`src/rtl/mips_pkg.sv`:
```
// Shared definitions for the MIPS pipeline control blocks: forwarding mux
// encodings, the multiply/divide sequencer states and a register-match helper.
package mips_pkg;

    localparam logic [1:0] FWD_RF  = 2'b00;
    localparam logic [1:0] FWD_WB  = 2'b01;
    localparam logic [1:0] FWD_MEM = 2'b10;

    typedef enum logic [1:0] {
        IDLE = 2'b00,
        BUSY = 2'b01,
        DONE = 2'b10
    } md_state_t;

    // $0 is hardwired to zero, so a write to it never creates a dependency.
    function automatic logic reg_match(input logic [4:0] dst, input logic [4:0] src);
        return (dst != 5'd0) && (dst == src);
    endfunction

endpackage

```
`src/rtl/muldiv_seq.sv`:
```
// Multiply/divide occupancy sequencer: tracks how long the multi-cycle unit
// stays busy and pulses done for one cycle when HI/LO become valid.
module muldiv_seq
    import mips_pkg::*;
#(
    parameter int MUL_LAT = 4,
    parameter int DIV_LAT = 32,
    parameter int CNT_W   = 6
) (
    input  logic clk,
    input  logic rst_n,
    input  logic start,
    input  logic is_div,
    output logic busy,
    output logic done
);

    md_state_t          state;
    md_state_t          state_next;
    logic [CNT_W-1:0]   cnt;
    logic [CNT_W-1:0]   cnt_next;
    logic [CNT_W-1:0]   cnt_load;

    assign cnt_load = is_div ? CNT_W'(DIV_LAT - 1) : CNT_W'(MUL_LAT - 1);

    always_ff @(posedge clk) begin
        if (!rst_n) begin
            state <= IDLE;
            cnt   <= '0;
        end else begin
            state <= state_next;
            cnt   <= cnt_next;
        end
    end

    // A start arriving while BUSY is ignored; ID is held by the stall logic.
    always_comb begin
        state_next = state;
        cnt_next   = cnt;
        case (state)
            IDLE: begin
                if (start) begin
                    state_next = BUSY;
                    cnt_next   = cnt_load;
                end
            end
            BUSY: begin
                if (cnt == '0) begin
                    state_next = DONE;
                end else begin
                    cnt_next = cnt - CNT_W'(1);
                end
            end
            DONE: begin
                if (start) begin
                    state_next = BUSY;
                    cnt_next   = cnt_load;
                end else begin
                    state_next = IDLE;
                end
            end
            default: begin
                state_next = IDLE;
                cnt_next   = '0;
            end
        endcase
    end

    assign busy = (state == BUSY);
    assign done = (state == DONE);

endmodule

```
`src/rtl/hazard_ctrl.sv`:
```
// Pipeline hazard controller for the 5-stage MIPS core: stall/flush control,
// ID and EX forwarding selects, mul/div sequencing and a stall-cycle counter.
module hazard_ctrl
    import mips_pkg::*;
#(
    parameter int MUL_LAT = 4,
    parameter int DIV_LAT = 32,
    parameter int CNT_W   = 6
) (
    input  logic        clk,
    input  logic        rst_n,
    input  logic [4:0]  Rs_D,
    input  logic [4:0]  Rt_D,
    input  logic [4:0]  Rs_E,
    input  logic [4:0]  Rt_E,
    input  logic [4:0]  WriteReg_E,
    input  logic [4:0]  WriteReg_M,
    input  logic [4:0]  WriteReg_W,
    input  logic        RegWrite_E,
    input  logic        RegWrite_M,
    input  logic        RegWrite_W,
    input  logic        MemtoReg_E,
    input  logic        MemtoReg_M,
    input  logic        Branch_D,
    input  logic        MulDivStart_E,
    input  logic        MulDivIsDiv_E,
    input  logic        MulDivUse_D,
    output logic        StallF,
    output logic        StallD,
    output logic        FlushE,
    output logic [1:0]  ForwardAE,
    output logic [1:0]  ForwardBE,
    output logic        ForwardAD,
    output logic        ForwardBD,
    output logic        MulDivBusy,
    output logic        MulDivDone,
    output logic [31:0] StallCount
);

    logic        lw_stall;
    logic        br_stall;
    logic        md_stall;
    logic        stall;
    logic        md_busy;
    logic        md_done;
    logic [31:0] stall_count;

    muldiv_seq #(
        .MUL_LAT (MUL_LAT),
        .DIV_LAT (DIV_LAT),
        .CNT_W   (CNT_W)
    ) u_muldiv_seq (
        .clk    (clk),
        .rst_n  (rst_n),
        .start  (MulDivStart_E),
        .is_div (MulDivIsDiv_E),
        .busy   (md_busy),
        .done   (md_done)
    );

    // MEM is the younger producer, so it takes priority over WB.
    function automatic logic [1:0] fwd_sel(input logic [4:0] src);
        if (RegWrite_M && reg_match(WriteReg_M, src)) begin
            return FWD_MEM;
        end else if (RegWrite_W && reg_match(WriteReg_W, src)) begin
            return FWD_WB;
        end
        return FWD_RF;
    endfunction

    always_comb begin
        lw_stall = MemtoReg_E & (reg_match(Rt_E, Rs_D) | reg_match(Rt_E, Rt_D));
        br_stall = Branch_D &
                   ((RegWrite_E & (reg_match(WriteReg_E, Rs_D) | reg_match(WriteReg_E, Rt_D))) |
                    (MemtoReg_M & (reg_match(WriteReg_M, Rs_D) | reg_match(WriteReg_M, Rt_D))));
        md_stall = MulDivUse_D & (md_busy | MulDivStart_E);
        stall    = lw_stall | br_stall | md_stall;
    end

    // While in reset the ID/EX register is held flushed and everything else is quiet.
    always_comb begin
        StallF     = 1'b0;
        StallD     = 1'b0;
        FlushE     = 1'b1;
        ForwardAE  = FWD_RF;
        ForwardBE  = FWD_RF;
        ForwardAD  = 1'b0;
        ForwardBD  = 1'b0;
        MulDivBusy = 1'b0;
        MulDivDone = 1'b0;
        if (rst_n) begin
            StallF     = stall;
            StallD     = stall;
            FlushE     = stall;
            ForwardAE  = fwd_sel(Rs_E);
            ForwardBE  = fwd_sel(Rt_E);
            ForwardAD  = RegWrite_M & reg_match(WriteReg_M, Rs_D);
            ForwardBD  = RegWrite_M & reg_match(WriteReg_M, Rt_D);
            MulDivBusy = md_busy;
            MulDivDone = md_done;
        end
    end

    always_ff @(posedge clk) begin
        if (!rst_n) begin
            stall_count <= '0;
        end else if (stall && (stall_count != 32'hFFFF_FFFF)) begin
            stall_count <= stall_count + 32'd1;
        end
    end

    assign StallCount = stall_count;

endmodule

```
`config.mk`:
```
export PLATFORM = asap7
export DESIGN_NAME = hazard_ctrl
export DESIGN_NICKNAME = d
export VERILOG_FILES = /design/src/rtl/mips_pkg.sv /design/src/rtl/muldiv_seq.sv /design/src/rtl/hazard_ctrl.sv
export SDC_FILE = /design/constraint.sdc
export NUM_CORES = 1
export LEC_CHECK = 0
export BUFFER_PORTS_ARGS = -buffer_cell BUFx2_ASAP7_75t_R
export CORE_AREA = 1 1 12 14.9
export CORNER = BC
export CTS_BUF_LIST = BUFx4_ASAP7_75t_R BUFx8_ASAP7_75t_R
export CTS_CLUSTER_SIZE = 10
export DETAILED_ROUTE_END_ITERATION = 10
export DIE_AREA = 0 0 13 15.9
export MAX_ROUTING_LAYER = M5
export PLACE_DENSITY = 0.6
export SYNTH_ARGS = -nofsm -noshare
export SYNTH_HDL_FRONTEND = slang
export SYNTH_SLANG_ARGS = --single-unit
```
`constraint.sdc`:
```
# times in ps, capacitances in fF
create_clock -name clk -period 260 [get_ports clk]
set_input_delay 0 -clock clk [delete_from_list [all_inputs] [get_ports clk]]
set_output_delay 0 -clock clk [all_outputs]
set_load 1 [all_outputs]
```
==> results.cfg, run 1 <==
[outcome]
status = completed

[yosys]
synth_area_leader_cell = DFFHQNx1
yosysTopAreaCellShare_pct = 26.3
ys_seq_area_share_pct = 26.3
netlist_instances = 357
synth_area_leaders = DFFHQNx1, XNOR2x2, AO21x1
synth.net_count = 403
yosys_most_used_dff = DFFHQNx1
synth.most_common_cell = INVx1
synth.avg_cell_area_sq_um = 0.124
synth_common_cells = INVx1, DFFHQNx1, XNOR2x2
synth_cell_type_count = 35
synth_warnings = 1
netlist_area_sq_um = 44.4
synth-async-reset-ratio_pct = 0
ys_seq_elements = 40

[worst_setup_path]
r2r_slack_ps = 18
startpoint_type = flip-flop
cp_max_fo = 16
critical-path-slowest-cell = DFFHQNx1
path_class = reg -> reg
slowest_delay_ps = 45
worstPathRequired_ps = 294
critPathArrivalTime_ps = 276
endpoint_kind = flip-flop
crit_chain = OR5x1 -> OR5x1 -> OR3x2 -> AND3x1 -> NAND3x1 -> AND3x1

[final_layout]
n_antenna_cell = 0
drive_gt1_share_pct = 49.0
final_cells = 549
fillers = 748
area_delta_synth_final_pct = 21.3
final_area_sq_um = 53.8
finalNetCount = 493

[placement]
placed_cells = 539
io_buffer_count = 88
gp_congestion = 0.591
dp_hpwl_um = 834
dp_slack_ps = 16.0
placed_area_sq_um = 52.9

[route]
wl_per_cell_um = 1.87
firstDrtPassIters = 2
routed_wirelength_um = 1030
via_per_inst = 6.47
drt-initial-drc-count = 40
vias = 3554
drc = 0
ant_nets = 0

[timing]
tns_ps = 0
period_minus_slack_ps = 242
setup_ws_ps = 18.2
worst_pin_slew_ps = 95.2
finClkSkew_ps = 2.65
fmax_ghz = 4.14
slew_headroom_pct = 70.3
period_share_pct = 93.0
rsz0062_at_grt = no
setup_viol = 0
slew_violations = 0
hold_viol = 0

[cts]
clock_latency_ps = 42
numCtsBuffers = 5
cts_max_level = 2
cts.repair.resized = 0
cts-root-buf = BUFx4
cts.sinks = 40
clk_pin_slew_ps = 18
clock_path_buffers = 2
cts_tree = built

[floorplan]
dieArea_sq_um = 207
initial_core_util_pct = 29.4
die_y_um = 15.9
rows = 51
die_w_um = 13
core-area_sq_um = 151
io_pins = 89

[worst_hold_path]
hold_class = in -> reg

[global_route]
grt-ovfl-total = 0
first_global_vias = 3529
grt.total_usage_pct = 7.96
grt_start_max_net_pins = 38
grt_pass1_wl_um = 1640

[power_and_ir_drop]
peakVddDrop_mv = 6.15
p_leak_nw = 36.7
p_per_area_nw_per_um2 = 10300

[run]
drv_cap = 0
placed cells by master (no fill, tap or decap):
cell type,count
BUFx2,91
INVx1,42
DFFHQNx1,40
XNOR2x2,40
AO21x1,28
NAND2x1,23
AND3x1,23
OA21x2,15
OR5x1,14
AND3x2,13
NOR2x1,13
OA211x2,13
AND2x2,10
XOR2x2,10
AND5x1,9
BUFx3,9
AND4x1,7
OR3x1,6
BUFx4,6
OAI21x1,5
NOR3x1,5
OR4x1,4
OR2x2,3
AND4x2,3
AOI21x1,2
AOI211x1,2
AO32x1,2
OR3x2,1
NAND3x1,1
AOI221x1,1
OR4x2,1
OA31x2,1
OR3x4,1
AOI22x1,1
INVx2,1
BUFx6f,1
kinds of logic (layout without fill, tap and decap cells):
kind of cell,count (synthesis),in the layout,synth area share (%)
AO/OA/AOI/OAI,70,70,16.8
XOR/XNOR,50,50,18.1
buffers and inverters,60,150,8.15
flip-flops,40,40,26.3
AND/OR/NAND/NOR,137,137,30.7
final timing paths:
check                 start                    end  cells past startpoint
max reg2reg  StallCount[21]         StallCount[18]                      6
max          StallCount[21]         StallCount[18]                      6
min           MulDivStart_E  u_muldiv_seq.state[0]                      4
min reg2reg  StallCount[19]         StallCount[19]                      1
area by class of cell:
type	count	area (sq um)	share of cell area (%)
clock inverters	1	0.0583	0.108
inverters	42	1.84	3.41
flip-flops and latches	40	11.7	21.7
multi-input cells	257	29.1	54.1
well taps	102	2.97	5.53
repair buffers	101	7.57	14.1
clock buffers	6	0.612	1.14
per-stage QoR:
stage               utilization (%)  hold slack [ps]  power [mW]
global route                   35.7             1.36       0.573
detailed placement             35.1             24.4       0.431
global placement               35.1             24.3       0.430
CTS                            35.7             1.29       0.560
finish                         35.7             2.28       0.556
floorplan                         -             7.22       0.393
flip-flops by register name, indices dropped and copies added, names as in the netlist:
signal	cells
u_muldiv_seq.state	2
u_muldiv_seq.cnt	6
StallCount	32
critical path: cells and delay by family, from the launching register on:
kind / cells / cell delay [ps]
simple gates: 6 / 187
flops: 1 / 45
routing by layer:
metal,vias to the layer above,global-route usage [%],wire [um]
M1,1431,-,-
M3,201,12.9,511
M2,1892,13.4,412
M4,30,1.66,72
M6,0,-,0
M5,0,1.56,29
M7,-,-,0
power by group:
group	switching, mW	internal [mW]
clock	0.0763	0.0566
sequential	0.00700	0.242
combinational	0.0808	0.0936
total	0.164	0.392
timing repair:
item                                   CTS  global route
hold buffers                             3             0
setup buffers                            0             0
endpoints found under the hold margin    3             0
(Power assumes the default switching activity.)
==> run 2: changes to the inputs <==
--- a/config.mk
+++ b/config.mk
@@ -5,13 +5,13 @@
 export SDC_FILE = /design/constraint.sdc
 export NUM_CORES = 1
 export LEC_CHECK = 0
-export BUFFER_PORTS_ARGS = -buffer_cell BUFx2_ASAP7_75t_R
-export CORE_AREA = 1 1 12 14.9
+export BUFFER_PORTS_ARGS = -buffer_cell BUFx4_ASAP7_75t_R
+export CORE_AREA = 1 1 18.4 10
 export CORNER = BC
 export CTS_BUF_LIST = BUFx4_ASAP7_75t_R BUFx8_ASAP7_75t_R
 export CTS_CLUSTER_SIZE = 10
 export DETAILED_ROUTE_END_ITERATION = 10
-export DIE_AREA = 0 0 13 15.9
+export DIE_AREA = 0 0 19.4 11
 export MAX_ROUTING_LAYER = M5
 export PLACE_DENSITY = 0.6
 export SYNTH_ARGS = -nofsm -noshare
==> results.cfg, run 2 (synthesis results as in run 1) <==
[timing]
setup_viol = 0
period_share_pct = 95.1
finClkSkew_ps = 3.51
fmax_ghz = 4.04
rsz0062_at_grt = no
worst_pin_slew_ps = 72.3
setup_ws_ps = 12.7
holdWs_ps = 6.12
tns_ps = 0
slew_headroom_pct = 77.4
hold_viol = 0
slew_violations = 0
period_minus_slack_ps = 247

[worst_setup_path]
r2r-end = StallCount[29]
path_class = reg -> reg
cp_max_fo = 16
startpoint_type = flip-flop
reg2reg_depth = 6
worstPathRequired_ps = 301
endpoint_kind = flip-flop
reg2reg_from = StallCount[21]
critPathArrivalTime_ps = 288
r2r_slack_ps = 13

[cts]
cts_tree = built
cts.sinks = 40
numCtsBuffers = 5
clock_path_buffers = 2
clock_latency_ps = 43
cts_max_level = 2
clk_pin_slew_ps = 20
cts.repair.resized = 0
cts-root-buf = BUFx4

[outcome]
status = completed

[floorplan]
dieArea_sq_um = 213
core-area_sq_um = 154
initial_core_util_pct = 28.7
die_w_um = 19.4
io_pins = 89
rows = 33
die_y_um = 11

[global_route]
grt-ovfl-total = 0
first_global_vias = 3285
grt.total_usage_pct = 8.15
grt_pass1_wl_um = 1730
grt_start_max_net_pins = 46

[final_layout]
drive_gt1_share_pct = 49.0
final_common_cell = BUFx4
final_area_sq_um = 55.3
finalNetCount = 493
final_util_pct = 35.8
area_delta_synth_final_pct = 24.6
n_antenna_cell = 0
mostFrequentLayoutCells = BUFx4, INVx1, DFFHQNx1, XNOR2x2, AO21x1
largest_reg_flops = 32

[route]
drt-initial-drc-count = 94
wl_m3_um = 406
ant_nets = 0
firstDrtPassIters = 4
wl_per_cell_um = 2.14
drc = 0
dr_wl_m4_um = 105
routed_wirelength_um = 1100
top_layer = M5
vias = 3656
via_per_inst = 7.13
drt-m2-wl_um = 538

[power_and_ir_drop]
p_per_area_nw_per_um2 = 10300
p_leak_nw = 39.9
peakVddDrop_mv = 2.39

[worst_hold_path]
worst_hold_startpoint = MulDivStart_E
hold_class = in -> reg
holdPathStages = 4
hold_end = u_muldiv_seq.state[0]

[placement]
gp_congestion = 0.636
dp_hpwl_um = 892
dp_slack_ps = 13.2
placed_area_sq_um = 54.4
io_buffer_count = 88

[run]
drv_cap = 0
-- run 2: worst max-delay path by stage --
stage / to / depth (start not counted) / start
2_1_floorplan: StallCount[16] / 7 / StallCount[22]
3_3_place_gp: StallCount[4] / 6 / StallCount[23]
5_1_grt: StallCount[18] / 6 / StallCount[21]
6_report: StallCount[29] / 6 / StallCount[21]
3_5_place_dp: StallCount[29] / 6 / StallCount[21]
4_1_cts: StallCount[29] / 6 / StallCount[21]
-- run 2: power breakdown --
part / switching, mW / internal [mW] / leakage [nW]
logic: 0.0812 / 0.105 / 32.9
clock network: 0.0824 / 0.0504 / 0.478
registers: 0.00674 / 0.241 / 6.56
-- run 2: layer usage --
metal,up-vias,global-route usage [%]
M7,-,-
M6,0,-
M5,0,1.98
M4,61,2.67
M3,242,9.30
M2,1922,16.9
M1,1431,-
-- run 2: layout make-up --
class                   count  area (sq um)
clock buffers               5         0.510
clock inverters             2         0.146
fillers                   753          99.1
inverters                  42          1.84
multi-input cells         257          29.1
flip-flops and latches     40          11.7
well taps                  66          1.92
repair buffers            101          10.1
-- run 2: worst max-delay path, cell delays in order, from the launching register on --
cell,delay (ps)
DFFHQNx1,46
OR5x1,38
OR5x1,41
OR3x2,44
AND5x1,31
AO21x1,16
OA211x2,26
-- run 2: what timing repair did --
item                       in CTS  in global routing
hold buffers                    3                  0
setup endpoints to repair       0                  0
setup buffers                   0                  0
hold endpoints to repair       16                  0
-- run 2: stage by stage --
step / power, mW / std cells
after floorplan: 0.393 / 357
after global placement: 0.441 / 503
after detailed placement: 0.443 / 503
after CTS: 0.570 / 513
after global routing: 0.584 / 513
final: 0.567 / 513
==> run 3: changes to the inputs <==
--- a/config.mk
+++ b/config.mk
@@ -5,15 +5,15 @@
 export SDC_FILE = /design/constraint.sdc
 export NUM_CORES = 1
 export LEC_CHECK = 0
+export ABC_AREA = 1
 export BUFFER_PORTS_ARGS = -buffer_cell BUFx4_ASAP7_75t_R
-export CORE_AREA = 1 1 18.4 10
+export CORE_AREA = 1 1 21 11.3
 export CORNER = BC
 export CTS_BUF_LIST = BUFx4_ASAP7_75t_R BUFx8_ASAP7_75t_R
 export CTS_CLUSTER_SIZE = 10
 export DETAILED_ROUTE_END_ITERATION = 10
-export DIE_AREA = 0 0 19.4 11
+export DIE_AREA = 0 0 22 12.3
 export MAX_ROUTING_LAYER = M5
-export PLACE_DENSITY = 0.6
 export SYNTH_ARGS = -nofsm -noshare
 export SYNTH_HDL_FRONTEND = slang
 export SYNTH_SLANG_ARGS = --single-unit
==> results.cfg, run 3 <==
[floorplan]
dieArea_sq_um = 271
die_y_um = 12.3
io_pins = 89
core-area_sq_um = 199
rows = 37
initial_core_util_pct = 29.7
die_w_um = 22

[global_route]
first_global_vias = 3895
grt_pass1_wl_um = 2050
grt-ovfl-total = 0
grt.total_usage_pct = 7.89
grt_start_max_net_pins = 30

[worst_setup_path]
critPathArrivalTime_ps = 285
endpoint_kind = flip-flop
startpoint_type = flip-flop
reg2reg_depth = 10
cp_max_fo = 13
reg2reg_from = StallCount[0]
worstPathRequired_ps = 303
r2r-end = StallCount[17]
path_class = reg -> reg
r2r_slack_ps = 18

[route]
vias = 4134
wl_per_cell_um = 2.06
drc = 0
firstDrtPassIters = 4
via_per_inst = 6.40
wl_m3_um = 525
drt-m2-wl_um = 659
routed_wirelength_um = 1330
ant_nets = 0
dr_wl_m4_um = 108
drt-initial-drc-count = 40

[final_layout]
fillers = 931
mostFrequentLayoutCells = BUFx4, NAND2x1, NOR2x1, INVx1, XOR2x2
final_common_cell = BUFx4
final_cells = 646
area_delta_synth_final_pct = 18.9
largest_reg_flops = 32
n_antenna_cell = 0
drive_gt1_share_pct = 43.4
finalNetCount = 618

[cts]
cts_max_level = 2
cts_tree = built
numCtsBuffers = 5
clock_path_buffers = 2
cts.sinks = 40
clk_pin_slew_ps = 18
clock_latency_ps = 43
holdBufCountCts = 3
cts_setup_buffers = 0
cts-root-buf = BUFx4
cts.repair.resized = 0

[yosys]
synth_common_cells = NAND2x1, NOR2x1, INVx1
synth_area_leader_cell = DFFHQNx1
synth.avg_cell_area_sq_um = 0.123
synth.net_count = 529
yosys.area_share.simple_pct = 36.2
synth.most_common_cell = NAND2x1
ys_seq_elements = 40
synthAdderAreaFrac_pct = 0
netlist_area_sq_um = 59.2
synth_compound_area_share_pct = 13.5
synth_comb_area_leader = simple AND/OR/NAND/NOR gates
yosysTopAreaCellShare_pct = 19.7
synth_warnings = 1
synth-async-reset-ratio_pct = 0
synth_xor_area_share_pct = 22.2
ys_seq_area_share_pct = 19.7
synth_cell_type_count = 34
netlist_instances = 483
yosys_most_used_dff = DFFHQNx1
synth_area_leaders = DFFHQNx1, XOR2x2, NAND2x1

[worst_hold_path]
hold_end = StallCount[27]
holdPathStages = 6
worst_hold_startpoint = MemtoReg_M
hold_class = in -> reg

[run]
drv_cap = 0

[timing]
slew_violations = 0
finClkSkew_ps = 2.58
period_share_pct = 93.1
slew_headroom_pct = 69.2
tns_ps = 0
worst_pin_slew_ps = 98.6
fmax_ghz = 4.13
setup_viol = 0
hold_viol = 0
period_minus_slack_ps = 242
rsz0062_at_grt = no

[power_and_ir_drop]
peakVddDrop_mv = 2.96
p_leak_nw = 47.4
p_total_mw = 0.745
p_per_area_nw_per_um2 = 10600

[placement]
io_buffer_count = 88
placed_cells = 636
gp_congestion = 0.611
dp_hpwl_um = 1130

[outcome]
status = completed
-- run 3: cell types whose count changed in the layout (fill, tap and decap cells not counted), sizes merged, moves of 26 or more --
cell   change
XOR2      +37
NOR2      +68
NAND2     +54
INV       +26
-- run 3: worst max path at each step --
stage	start	to	slack, ps	cells past startpoint
after floorplan	StallCount[0]	StallCount[13]	45	10
after global placement	StallCount[0]	StallCount[17]	17	10
after detailed placement	StallCount[0]	StallCount[17]	14	10
after CTS	StallCount[0]	StallCount[17]	20	10
after global routing	StallCount[0]	StallCount[17]	7	10
final	StallCount[0]	StallCount[17]	18	10
-- run 3: metrics by stage --
| step | setup WS, ps | instance area (sq um) | hold slack (ps) | util (%) |
|---|---|---|---|---|
| final | 18.0 | 70.4 | 3.55 | 35.4 |
| after floorplan | 44.7 | 59.2 | 7.22 | - |
| after global placement | 17.0 | 69.5 | 27.2 | 34.9 |
| after global routing | 7.00 | 70.4 | 2.81 | 35.4 |
| after detailed placement | 14.2 | 69.5 | 27.8 | 34.9 |
| after CTS | 19.6 | 70.4 | 2.64 | 35.4 |
-- run 3: worst max-delay path: stages (launching register included) --
cell and delay [ps]:
DFFHQNx1 53, NOR2x2 18, NAND2x2 21, NOR3x2 22, NAND3x2 19, INVx3 9, NAND3x1 11, OAI21x1 27
BUFx6f 28, NOR2x1 15, NOR2x2 9
-- run 3: metal layers --
metal  up-vias  track usage (%)  part of all wire (%)
M7           -                -                     0
M6           0                -                     0
M5           0             1.27                   3.0
M4          60             2.30                   8.1
M3         195             9.86                    39
M2        2207             16.3                    49
M1        1672                -                     -
-- run 3: cells by family after synthesis --
kind of cell / after synthesis
buffers and inverters: 85
XOR/XNOR: 82
AND/OR/NAND/NOR: 206
AO/OA/AOI/OAI: 70
flip-flops: 40
-- run 3: layout make-up --
cell class                      instances  area [sq um]  area share (%)
Multi-Input combinational cell        358          42.6            60.5
Sequential cell                        40          11.7            16.6
Clock buffer                            6         0.612           0.870
Inverter                               69          3.27            4.64
Timing Repair Buffer                   98          10.0            14.3
Clock inverter                          1        0.0583          0.0828
Tap cell                               74          2.16            3.06
-- run 3: power breakdown --
| group | switching [mW] | internal, mW | total [mW] |
|---|---|---|---|
| clock network | 0.0810 | 0.0567 | 0.138 |
| logic | 0.165 | 0.168 | 0.333 |
| registers | 0.0184 | 0.256 | 0.274 |
| total | 0.264 | 0.481 | 0.745 |
